==> src/rtl/lcd_char_controller.sv <==
`default_nettype none
// ============================================================================
// Module   : lcd_char_controller
// Brief    : HD44780 16x2 init + byte-write engine with line-wrap commands.
// Revision : 1.0
// ============================================================================
module lcd_char_controller #(
  parameter int POWERUP_CYC = 750000,
  parameter int E_CYC       = 12,
  parameter int CMD_CYC     = 2000,
  parameter int CLEAR_CYC   = 80000
) (
  input  logic       clock,
  input  logic       reset,
  input  logic [7:0] lcd_dataIn,
  input  logic       lcd_writeStart,
  output logic       lcd_initDone,
  output logic       lcd_writeDone,
  output logic       lcd_rs,
  output logic       lcd_rw,
  output logic       lcd_e,
  output logic [7:0] lcd_db
);

  typedef enum logic [2:0] {PWRUP, IDLE, SETUP, PULSE, HOLD, WAIT, DONE} state_t;
  typedef enum logic [1:0] {K_INIT, K_DATA, K_WRAP} kind_t;

  localparam logic [19:0] PWR_LAST   = 20'(POWERUP_CYC - 1);
  localparam logic [19:0] E_LAST     = 20'(E_CYC - 1);
  localparam logic [19:0] CMD_LAST   = 20'(CMD_CYC - 1);
  localparam logic [19:0] CLEAR_LAST = 20'(CLEAR_CYC - 1);
  localparam logic [2:0]  LAST_STEP  = 3'd6;

  state_t      state, state_nxt;
  kind_t       kind, kind_nxt;
  logic [19:0] count, count_nxt;
  logic [2:0]  step, step_nxt;
  logic [4:0]  col, col_nxt;
  logic        long_wait, long_wait_nxt;
  logic        rs, rs_nxt;
  logic [7:0]  db, db_nxt;
  logic        init_done, init_done_nxt;

  logic [2:0]  step_sel;
  logic [7:0]  init_cmd;
  logic        init_long;
  logic [4:0]  col_inc;
  logic [19:0] wait_last;

  // Lookup is indexed by the step about to be issued, not the current one.
  assign step_sel  = (state == WAIT) ? step + 3'd1 : 3'd0;
  assign col_inc   = col + 5'd1;
  assign wait_last = long_wait ? CLEAR_LAST : CMD_LAST;

  always_comb begin
    init_cmd  = 8'h38;
    init_long = 1'b1;
    case (step_sel)
      3'd3:    init_long = 1'b0;
      3'd4:    begin init_cmd = 8'h0C; init_long = 1'b0; end
      3'd5:    init_cmd = 8'h01;
      3'd6:    begin init_cmd = 8'h06; init_long = 1'b0; end
      default: ;
    endcase
  end

  always_ff @(posedge clock or negedge reset) begin
    if (!reset) begin
      state     <= PWRUP;
      kind      <= K_INIT;
      count     <= '0;
      step      <= '0;
      col       <= '0;
      long_wait <= 1'b0;
      rs        <= 1'b0;
      db        <= '0;
      init_done <= 1'b0;
    end else begin
      state     <= state_nxt;
      kind      <= kind_nxt;
      count     <= count_nxt;
      step      <= step_nxt;
      col       <= col_nxt;
      long_wait <= long_wait_nxt;
      rs        <= rs_nxt;
      db        <= db_nxt;
      init_done <= init_done_nxt;
    end
  end

  always_comb begin
    state_nxt     = state;
    kind_nxt      = kind;
    count_nxt     = count + 20'd1;
    step_nxt      = step;
    col_nxt       = col;
    long_wait_nxt = long_wait;
    rs_nxt        = rs;
    db_nxt        = db;
    init_done_nxt = init_done;
    case (state)
      PWRUP: begin
        rs_nxt = 1'b0;
        db_nxt = '0;
        if (count == PWR_LAST) begin
          state_nxt     = SETUP;
          count_nxt     = '0;
          kind_nxt      = K_INIT;
          step_nxt      = '0;
          db_nxt        = init_cmd;
          long_wait_nxt = init_long;
        end
      end
      IDLE: begin
        count_nxt = '0;
        rs_nxt    = 1'b0;
        db_nxt    = '0;
        if (lcd_writeStart) begin
          state_nxt     = SETUP;
          kind_nxt      = K_DATA;
          rs_nxt        = 1'b1;
          db_nxt        = lcd_dataIn;
          long_wait_nxt = 1'b0;
        end
      end
      SETUP: begin
        count_nxt = '0;
        state_nxt = PULSE;
      end
      PULSE: begin
        if (count == E_LAST) begin
          state_nxt = HOLD;
          count_nxt = '0;
        end
      end
      HOLD: begin
        if (count == E_LAST) begin
          state_nxt = WAIT;
          count_nxt = '0;
        end
      end
      WAIT: begin
        if (count == wait_last) begin
          count_nxt = '0;
          state_nxt = DONE;
          case (kind)
            K_INIT: begin
              if (step == LAST_STEP) begin
                state_nxt     = IDLE;
                init_done_nxt = 1'b1;
                rs_nxt        = 1'b0;
                db_nxt        = '0;
              end else begin
                state_nxt     = SETUP;
                step_nxt      = step + 3'd1;
                db_nxt        = init_cmd;
                long_wait_nxt = init_long;
              end
            end
            K_DATA: begin
              col_nxt = col_inc;
              // Entering column 16 or wrapping to 0 needs a DDRAM address set.
              if (col_inc == 5'd16 || col_inc == 5'd0) begin
                state_nxt     = SETUP;
                kind_nxt      = K_WRAP;
                rs_nxt        = 1'b0;
                db_nxt        = (col_inc == 5'd16) ? 8'hC0 : 8'h80;
                long_wait_nxt = 1'b0;
              end
            end
            default: ;
          endcase
        end
      end
      DONE: begin
        state_nxt = IDLE;
        count_nxt = '0;
        rs_nxt    = 1'b0;
        db_nxt    = '0;
      end
      default: state_nxt = PWRUP;
    endcase
  end

  assign lcd_e         = (state == PULSE);
  assign lcd_writeDone = (state == DONE);
  assign lcd_initDone  = init_done;
  assign lcd_rs        = rs;
  assign lcd_db        = db;
  assign lcd_rw        = 1'b0;

endmodule
`default_nettype wire

==> config.mk <==
export PLATFORM = asap7
export DESIGN_NAME = lcd_char_controller
export DESIGN_NICKNAME = d
export VERILOG_FILES = /design/src/rtl/lcd_char_controller.sv
export SDC_FILE = /design/constraint.sdc
export NUM_CORES = 1
export LEC_CHECK = 0
export ABC_AREA = 1
export BUFFER_PORTS_ARGS = -buffer_cell BUFx2_ASAP7_75t_R
export CAP_MARGIN = 40
export CORE_ASPECT_RATIO = 0.9
export CORE_MARGIN = 1
export CORE_UTILIZATION = 30
export CORNER = TC
export DETAILED_ROUTE_END_ITERATION = 10
export SYNTH_ARGS = -nofsm -noshare
export SYNTH_HDL_FRONTEND = slang
export SYNTH_SLANG_ARGS = --single-unit
==> constraint.sdc <==
# times in ps, capacitances in fF
create_clock -name clock -period 420 [get_ports clock]
set_input_delay 42 -clock clock [delete_from_list [all_inputs] [get_ports clock]]
set_output_delay 42 -clock clock [all_outputs]
set_load 2 [all_outputs]
==> impl_metrics.tcl, run 1 <==
set metrics [dict create \
    cp_max_fo 20 \
    placed_cells 486 \
    cts_buffers 5 \
    period_needed_ps 363 \
    r2r_setup_slack_ps 57 \
    power_switching_mw 0.285 \
    std_cell_rows 43 \
    drv_cap 0 \
    fin_hold_ws_ps 17.2 \
    leakage_nw 37.4 \
    area_growth_pct 12.1 \
    tightestPinTransition_ps 207 \
    dr.pass1.iters 3 \
    finalClockSkew_ps 4.39 \
    tns_ps 0 \
    gr-total-overflow 0 \
    syn_avg_cell_area_um2 0.138 \
    min_period_over_period 0.865 \
    ys_ff_latch 44 \
    power_frac_seq 0.280 \
    grt.total_usage 0.0476 \
    slew_viol_final 0 \
    holdBufCountCts 0 \
    post-place-ws_ps 59.1 \
    setup_violations 0 \
    intPower_mw 0.272 \
    post_dp_cell_area_um2 52.2 \
    r2r-end "count[9]" \
    postCtsSetupBuffers 0 \
    cts_buffer_depth 2 \
    clkPwrFrac 0.134 \
    via_per_inst 5.97 \
    relSlewSlack 0.352 \
    reg2reg_depth 8 \
    cts-root-buf "BUFx4" \
    grt_max_degree 45 \
    vias 2950 \
    synth_area_um2 47.3 \
    worstReg2RegStart "state[0]" \
    fin_ws_ps 56.6 \
    hpwl_um 608 \
    stdcell_area_um2 53.0 \
    grt_pass1_wl_mm 1.32 \
    grt_pass1_vias 2822 \
    rsz0062_at_grt "no" \
    ant_nets 0 \
    powerDensity_nw_per_um2 10500 \
    finalNetCount 418 \
    numPortBuffers 22 \
    worstPathArrival_ps 402 \
    layout-drive-gt1-share 0.277 \
    clkSinkCount 44 \
    drc 0 \
    io_pins 24 \
    crit_path_end_kind "register" \
    finalHoldViolCount 0 \
    num_antenna_cells 0 \
    routedWlPerCell_um 1.60 \
    start_util 0.309 \
    routed_wl_um 792 \
    comb_power_share 0.586 \
    gp_congestion 0.569 \
    core-area_um2 153 \
    die_x_um 15.2 \
    seq_area_frac_synth 0.353 \
    fmax_ghz 2.75 \
    fp.dieArea_um2 212 \
    syn_inst 342 \
    outcome "finished, final reports clean" \
    swShare 0.512 \
    critPathRequiredTime_ps 459 \
    crit_path_start_kind "register" \
    die_h_um 13.9 \
    instances_no_fill 494 \
    clkLatencyLatePin_ps 58 \
    drt_iter0_drc 52 \
    cts_max_level 2 \
    ctsResizeCount 0 \
    synth.distinct_cells 38 \
    ys_warn_count 1 \
    ir_drop_v 0.00467 \
    hp-class "in -> async" \
    path_clk_slew_ps 27 \
    cts_tree "done" \
    crit_type "reg -> reg" \
]
-- worst max-delay path by stage --
stage                     startpoint   endpoint  depth (start not counted)
after floorplan            count[17]   count[0]                         10
after global placement      count[5]   count[3]                         10
after detailed placement    count[5]  count[19]                         10
after CTS                   count[5]   count[9]                         10
after global routing        count[5]   count[9]                         10
final                       state[0]   count[9]                          8
-- worst max-delay path, cell delays in order, from the launching register on --
cell         delay (ps)
DFFASRHQNx1          97
INVx4                23
AND3x1               31
BUFx3                32
AOI21x1              40
NAND2x2              31
AOI21x1              17
BUFx6f               40
NOR2x2               16
-- logic make-up (layout without fill, tap and decap cells) --
logic type	Yosys count	in the layout	share of synthesized area
and+or+nand+nor	165	165	0.375
xor gates and xnor gates	20	20	0.0678
AOI/OAI and AO/OA	51	51	0.122
other	2	45	0.00185
buffers and inverters	60	83	0.0802
DFF	44	44	0.353
-- metrics by stage --
step	util	power [mW]
6_report	0.346	0.557
5_1_grt	0.346	0.583
4_1_cts	0.346	0.563
3_5_place_dp	0.341	0.487
3_3_place_gp	0.341	0.487
2_1_floorplan	-	0.476
-- power groups by stage --
stage                     Combinational (mW)  Sequential [mW]  Clock [mW]
after floorplan                        0.331            0.145           0
after global placement                 0.328            0.159           0
after detailed placement               0.328            0.159           0
after CTS                              0.330            0.156      0.0768
after global routing                   0.345            0.158      0.0803
final                                  0.327            0.156      0.0747
-- flip-flops by register name, indices dropped and copies added (netlist names) --
register,flops
lcd_initDone,1
step,3
lcd_db,8
long_wait,1
kind,2
state,3
count,20
col,5
lcd_rs,1
-- Yosys cell counts --
cell,instances,area [µm²]
INVx2,5,0.292
OA21x2,7,0.714
DFFASRHQNx1,44,16.7
AND2x2,10,0.875
AO22x1,1,0.131
TIELOx1,1,0.0437
NAND2x1,39,3.41
BUFx4f,2,0.233
NOR2x1,38,3.32
OAI21x1,16,1.87
OA211x2,1,0.117
NOR3x1,4,0.642
NAND2x2,6,0.875
AND2x4,2,0.292
NAND3x2,1,0.292
AOI211x1,1,0.175
NOR2x2,24,3.50
BUFx6f,3,0.437
INVx1,43,1.88
BUFx3,2,0.175
AO21x1,9,0.787
INVx4,2,0.175
BUFx2,1,0.0729
AOI22x1,3,0.437
XNOR2x2,6,0.962
OAI22x1,1,0.146
NAND3x1,11,1.76
OR4x1,1,0.102
OR3x1,6,0.525
AND4x2,2,0.233
AND4x1,3,0.306
TIEHIx1,1,0.0437
AND3x1,17,1.49
AO32x1,3,0.350
AND5x1,1,0.117
AOI21x1,9,1.05
XOR2x2,14,2.25
BUFx12f,2,0.525
-- layout make-up --
type                       count  area (µm²)
inverter                      50        2.35
tap                           86        2.51
clock inverter                 1      0.0875
multi-input combinational    236        26.7
clock buffer                   7       0.758
sequential                    44        16.7
fill                         756         100
timing repair buffer          25        1.92
tie                           45        1.97
-- metal layers --
layer	vias to the layer above	global-route usage	wire length (µm)	part of all wire
M1	1165	-	-	-
M2	1683	0.122	360	0.45
M3	90	0.0891	374	0.47
M4	12	0.0136	46	0.058
M5	0	0.00854	10	0.013
M6	0	0	0	0
M7	-	0	0	0
-- placed cells by master, fill, tap and decap left out, types with 10 or more instances in the layout --
cell	instances
NOR2x1	38
NAND2x1	39
NAND3x1	11
AND2x2	10
XOR2x2	14
AND3x1	17
OAI21x1	16
TIEHIx1	44
BUFx2	23
DFFASRHQNx1	44
NOR2x2	24
INVx1	43
Power figures use the tool's default switching activity.
==> run 2, diff against run 1 <==
--- a/config.mk
+++ b/config.mk
@@ -8,11 +8,14 @@
 export ABC_AREA = 1
 export BUFFER_PORTS_ARGS = -buffer_cell BUFx2_ASAP7_75t_R
 export CAP_MARGIN = 40
+export CELL_PAD_IN_SITES_DETAIL_PLACEMENT = 0
+export CELL_PAD_IN_SITES_GLOBAL_PLACEMENT = 2
 export CORE_ASPECT_RATIO = 0.9
 export CORE_MARGIN = 1
 export CORE_UTILIZATION = 30
 export CORNER = TC
 export DETAILED_ROUTE_END_ITERATION = 10
+export PLACE_DENSITY_LB_ADDON = 0.1
 export SYNTH_ARGS = -nofsm -noshare
 export SYNTH_HDL_FRONTEND = slang
 export SYNTH_SLANG_ARGS = --single-unit
==> run 2 against run 1 <==
- hold slack got worse by 0.30 ps
- setup slack worse by 16 ps
- sequential cell count is the same
- count of clock-buffer cells in the layout fell by 1
- combinational power up 4%
- fmax decreased by 4.2%
- sequential power barely moved
- highest routed layer unchanged
==> impl_metrics.tcl, run 2 (synthesized netlist as in run 1, its figures left out) <==
set metrics [dict create \
    ant_nets 0 \
    grt.total_usage 0.0554 \
    gr-total-overflow 0 \
    crit_path_end_kind "register" \
    finalHoldViolCount 0 \
    m2_usage 0.144 \
    area_growth_pct 12.9 \
    cts_tree "done" \
    io_pins 24 \
    setup_violations 0 \
    leakage_nw 38.0 \
    hp-class "in -> async" \
    via_per_inst 5.93 \
    holdBufCountCts 0 \
    cp_max_fo 17 \
    rsz0062_at_grt "no" \
    outcome "finished, final reports clean" \
    use_m4 0.0160 \
    cts_buffers 5 \
    utilization 0.349 \
    grt_use_m3 0.0973 \
    postCtsSetupBuffers 0 \
    placed_cells 490 \
    ir_drop_v 0.00321 \
    crit_type "reg -> reg" \
    die_h_um 13.9 \
    slew_viol_final 0 \
    drv_cap 0 \
    layout_common_cells "DFFASRHQNx1 (44), TIEHIx1 (44), INVx1 (43)" \
    gr-max-usage-layer "M2" \
    routedWlPerCell_um 1.82 \
    vias 2953 \
    cts_max_level 2 \
    tightestPinTransition_ps 213 \
    clkLatencyLatePin_ps 60 \
    std_cell_rows 43 \
    powerDensity_nw_per_um2 10800 \
    die_x_um 15.2 \
    instances_no_fill 498 \
    clkSinkCount 44 \
    relSlewSlack 0.334 \
    dr.pass1.iters 3 \
    crit_path_start_kind "register" \
    num_antenna_cells 0 \
    routed_wl_um 905 \
    grt_pass1_vias 2787 \
    drc 0 \
    gp_congestion 0.524 \
    ctsResizeCount 0 \
    layout-drive-gt1-share 0.284 \
    grt_max_degree 45 \
    finalClockSkew_ps 3.40 \
    fp.dieArea_um2 212 \
    grt_pass1_wl_mm 1.45 \
    drt_iter0_drc 50 \
    hpwl_um 705 \
    cts-root-buf "BUFx4" \
    min_period_over_period 0.903 \
    cts_buffer_depth 2 \
    fin_hold_ws_ps 16.9 \
    fmax_ghz 2.64 \
    core-area_um2 153 \
    largest_register_ffs 20 \
    crit_start "state[0]" \
    start_util 0.309 \
    critPathRequiredTime_ps 464 \
    finalNetCount 422 \
    worstReg2RegStart "state[0]" \
    path_clk_slew_ps 28 \
    numPortBuffers 22 \
    largest_register "count" \
    period_needed_ps 379 \
    reg2reg_depth 7 \
    worstPathArrival_ps 424 \
    tns_ps 0 \
]
-- run 2: cell count changes in the layout (fill, tap and decap cells not counted) --
cell,previous run,this run
INVx3,0,1
INVx5,0,1
INVx4,3,2
BUFx2,23,22
BUFx3,2,6
-- run 2: worst max-delay path: stages, from the launching register on --
cell and delay, ps:
DFFASRHQNx1 95, INVx4 22, AND3x1 62, INVx1 43, OAI22x1 32, AOI21x1 20, NAND2x2 44, OA21x2 38
-- run 2: per-stage QoR --
| step | total power [mW] | cell area, µm² | worst slack (ps) |
|---|---|---|---|
| 2_1_floorplan | 0.476 | 49.2 | 96.2 |
| 3_3_place_gp | 0.503 | 52.5 | 51.7 |
| 3_5_place_dp | 0.502 | 52.5 | 43.2 |
| 4_1_cts | 0.582 | 53.4 | 40.5 |
| 5_1_grt | 0.603 | 53.4 | 20.7 |
| 6_report | 0.574 | 53.4 | 40.7 |
-- run 2: metal layers --
metal / vias to the layer above / wire, µm
M3: 76 / 394
M7: - / 0
M4: 22 / 36
M5: 0 / 22
M6: 0 / 0
M1: 1173 / -
M2: 1682 / 451
-- run 2: area by class of cell --
class / count / area [µm²]
Tap cell: 86 / 2.51
Clock inverter: 2 / 0.175
Tie cell: 45 / 1.97
Multi-Input combinational cell: 236 / 26.7
Sequential cell: 44 / 16.7
Inverter: 50 / 2.35
Fill cell: 794 / 99.6
Clock buffer: 6 / 0.685
Timing Repair Buffer: 29 / 2.27
-- run 2: where the power goes --
part	leakage (nW)	internal, mW	switching [mW]
Clock	1.04	0.0321	0.0465
Combinational	30.3	0.124	0.216
Sequential	6.58	0.124	0.0313
-- run 2: path summary, 6_finish.rpt --
path / endpoint / slack (ps)
worst max-delay path: lcd_db[7] / 41
worst min-delay path: count[13] / 17
worst max register to register: lcd_db[7] / 41
worst min register to register: col[1] / 59
max in group asynchronous: lcd_db[5] / 359
min in group clock: lcd_db[3] / 17
==> run 3, diff against run 2 <==
--- a/config.mk
+++ b/config.mk
@@ -5,7 +5,6 @@
 export SDC_FILE = /design/constraint.sdc
 export NUM_CORES = 1
 export LEC_CHECK = 0
-export ABC_AREA = 1
 export BUFFER_PORTS_ARGS = -buffer_cell BUFx2_ASAP7_75t_R
 export CAP_MARGIN = 40
 export CELL_PAD_IN_SITES_DETAIL_PLACEMENT = 0
@@ -15,6 +14,7 @@
 export CORE_UTILIZATION = 30
 export CORNER = TC
 export DETAILED_ROUTE_END_ITERATION = 10
+export HOLD_SLACK_MARGIN = 12.0
 export PLACE_DENSITY_LB_ADDON = 0.1
 export SYNTH_ARGS = -nofsm -noshare
 export SYNTH_HDL_FRONTEND = slang
==> run 3 against run 2 <==
- synthesized cell count decreased by 15%
- global-route usage increased by 0.50 points
- combinational power decreased by 98%
- critical endpoint is now count[19]
- critical path depth decreased by 1
- sequential share of layout area increased by 5.0 points
- register-to-register slack improved by 11 ps
- hold slack improved by 0.53 ps
- largest power group is now clock
==> impl_metrics.tcl, run 3 <==
set metrics [dict create \
    core-area_um2 126 \
    area_growth_pct 17.5 \
    critPathMaxStageDelay_ps 81 \
    yosysTopAreaCell "DFFASRHQNx1" \
    yosys-top-cells-count "DFFASRHQNx1 (44), NAND2x1 (30), AND3x1 (29)" \
    grt.total_usage 0.0604 \
    ys_ff_latch 44 \
    cts_tree "done" \
    start_util 0.310 \
    crit_type "reg -> reg" \
    crit_path_start_kind "register" \
    via_per_inst 6.54 \
    r2r_setup_slack_ps 51 \
    relSlewSlack 0.351 \
    synth-xor-area-share 0.0328 \
    gp_congestion 0.520 \
    reg2reg_depth 6 \
    slowest_stage "DFFASRHQNx1" \
    gr-total-overflow 0 \
    dr.pass1.iters 4 \
    rsz0062_at_grt "no" \
    path_clk_slew_ps 27 \
    cts_buffer_depth 2 \
    async_flop_share 1.00 \
    drt_iter0_drc 93 \
    largest_register_ffs 20 \
    drc 0 \
    synth_compound_area_frac 0.135 \
    leakage_nw 39.3 \
    vias 2889 \
    cts_max_level 2 \
    io_pins 24 \
    yosys.area_share.simple 0.349 \
    synth_top_area_share 0.426 \
    yosysMostFrequentCell "DFFASRHQNx1" \
    tightestPinTransition_ps 208 \
    cts-root-buf "BUFx4" \
    synth_flop_cell "DFFASRHQNx1" \
    finalClockSkew_ps 4.36 \
    synthAdderAreaFrac 0 \
    instances_no_fill 442 \
    ys_warn_count 1 \
    r2r-end "count[19]" \
    finalHoldViolCount 0 \
    ant_nets 0 \
    std_cell_rows 39 \
    outcome "finished, final reports clean" \
    min_period_over_period 0.878 \
    ir_drop_v 0.00148 \
    critPathRequiredTime_ps 464 \
    die_x_um 14.0 \
    routed_wl_um 850 \
    cp_max_fo 5 \
    synth_area_um2 39.2 \
    setup_violations 0 \
    postCtsSetupBuffers 0 \
    routedWlPerCell_um 1.92 \
    num_antenna_cells 0 \
    powerDensity_nw_per_um2 3380 \
    die_h_um 12.8 \
    clkLatencyLatePin_ps 59 \
    wl_m2_um 414 \
    drv_cap 0 \
    numPortBuffers 22 \
    hpwl_um 604 \
    tns_ps 0 \
    ctsResizeCount 0 \
    synth.distinct_cells 32 \
    synth_area_leaders "DFFASRHQNx1 (43%), NAND2x1 (6.7%), AND3x1 (6.5%), OA21x2 (3.9%), OR2x2 (3.6%)" \
    period_needed_ps 369 \
    layout-drive-gt1-share 0.272 \
    holdBufCountCts 0 \
    finalNetCount 374 \
    crit_path_end_kind "register" \
    grt_pass1_wl_mm 1.38 \
    cp_common_cell "OR5x1" \
    fp.dieArea_um2 180 \
    grt_pass1_vias 2654 \
    worstPathArrival_ps 412 \
    hp-class "in -> async" \
    grt_max_degree 45 \
    fmax_ghz 2.71 \
    m4WireLength_um 51 \
    synth_comb_area_leader "simple AND/OR/NAND/NOR gates" \
    syn_inst 290 \
    syn_avg_cell_area_um2 0.135 \
    cts_buffers 5 \
    m3_length_um 365 \
    clkSinkCount 44 \
    slew_viol_final 0 \
    layout_common_cells "DFFASRHQNx1 (44), TIEHIx1 (44), NAND2x1 (30)" \
    worstReg2RegStart "count[10]" \
    utilization 0.365 \
    worstPathCellList "OR3x1 > OR5x1 > OR5x1 > OR4x1 > XOR2x2 > AND2x4" \
    largest_register "count" \
    placed_cells 434 \
    seq_area_frac_synth 0.426 \
    power_mw 0.156 \
]
[run 3: logic make-up after synthesis]
kind of cell,after synthesis
other,2
AO/OA/AOI/OAI,50
XOR/XNOR,8
buffers and inverters,40
AND/OR/NAND/NOR,146
flip-flops,44
[run 3: report_power, final]
| part | switching (mW) | internal [mW] | total, mW |
|---|---|---|---|
| clock | 0.0431 | 0.0349 | 0.0780 |
| combinational | 0.00582 | 0.00122 | 0.00708 |
| sequential | 0 | 0.0707 | 0.0707 |
| total | 0.0489 | 0.107 | 0.156 |
[run 3: metal layers]
metal	GRT usage	vias to the layer above	part of all wire
M7	0	-	0
M6	0	2	0
M5	0.0143	2	0.020
M4	0.0215	23	0.060
M3	0.103	111	0.43
M2	0.159	1647	0.49
M1	-	1104	-
[run 3: layout make-up]
class	instances	area, µm²
flip-flops and latches	44	16.7
clock inverters	1	0.0729
inverters	28	1.22
well taps	78	2.27
fillers	667	80.2
repair buffers	35	2.74
multi-input cells	204	20.3
tie cells	45	1.97
clock buffers	7	0.787
[run 3: worst max-delay path by stage]
stage | from | endpoint | slack (ps) | cells past startpoint
4_1_cts | count[10] | count[19] | 53 | 6
2_1_floorplan | count[0] | count[19] | 43 | 6
5_1_grt | count[10] | count[19] | 40 | 6
3_5_place_dp | count[2] | step[2] | 56 | 7
6_report | count[10] | count[19] | 51 | 6
3_3_place_gp | count[10] | count[19] | 58 | 6
[run 3: worst max-delay path: cells and delay by family (launching register included)]
family           cells  cell delay (ps)
XOR/XNOR             1               36
flip-flops           1               81
AND/OR/NAND/NOR      5              235
[run 3: per-stage QoR]
stage	worst slack, ps	hold WS [ps]	instance area (µm²)
after global placement	58.5	70.4	45.2
final	51.3	17.4	46.0
after floorplan	43.1	20.8	41.1
after CTS	52.5	18.4	46.0
after global routing	40.4	15.7	46.0
after detailed placement	56.4	70.1	45.2
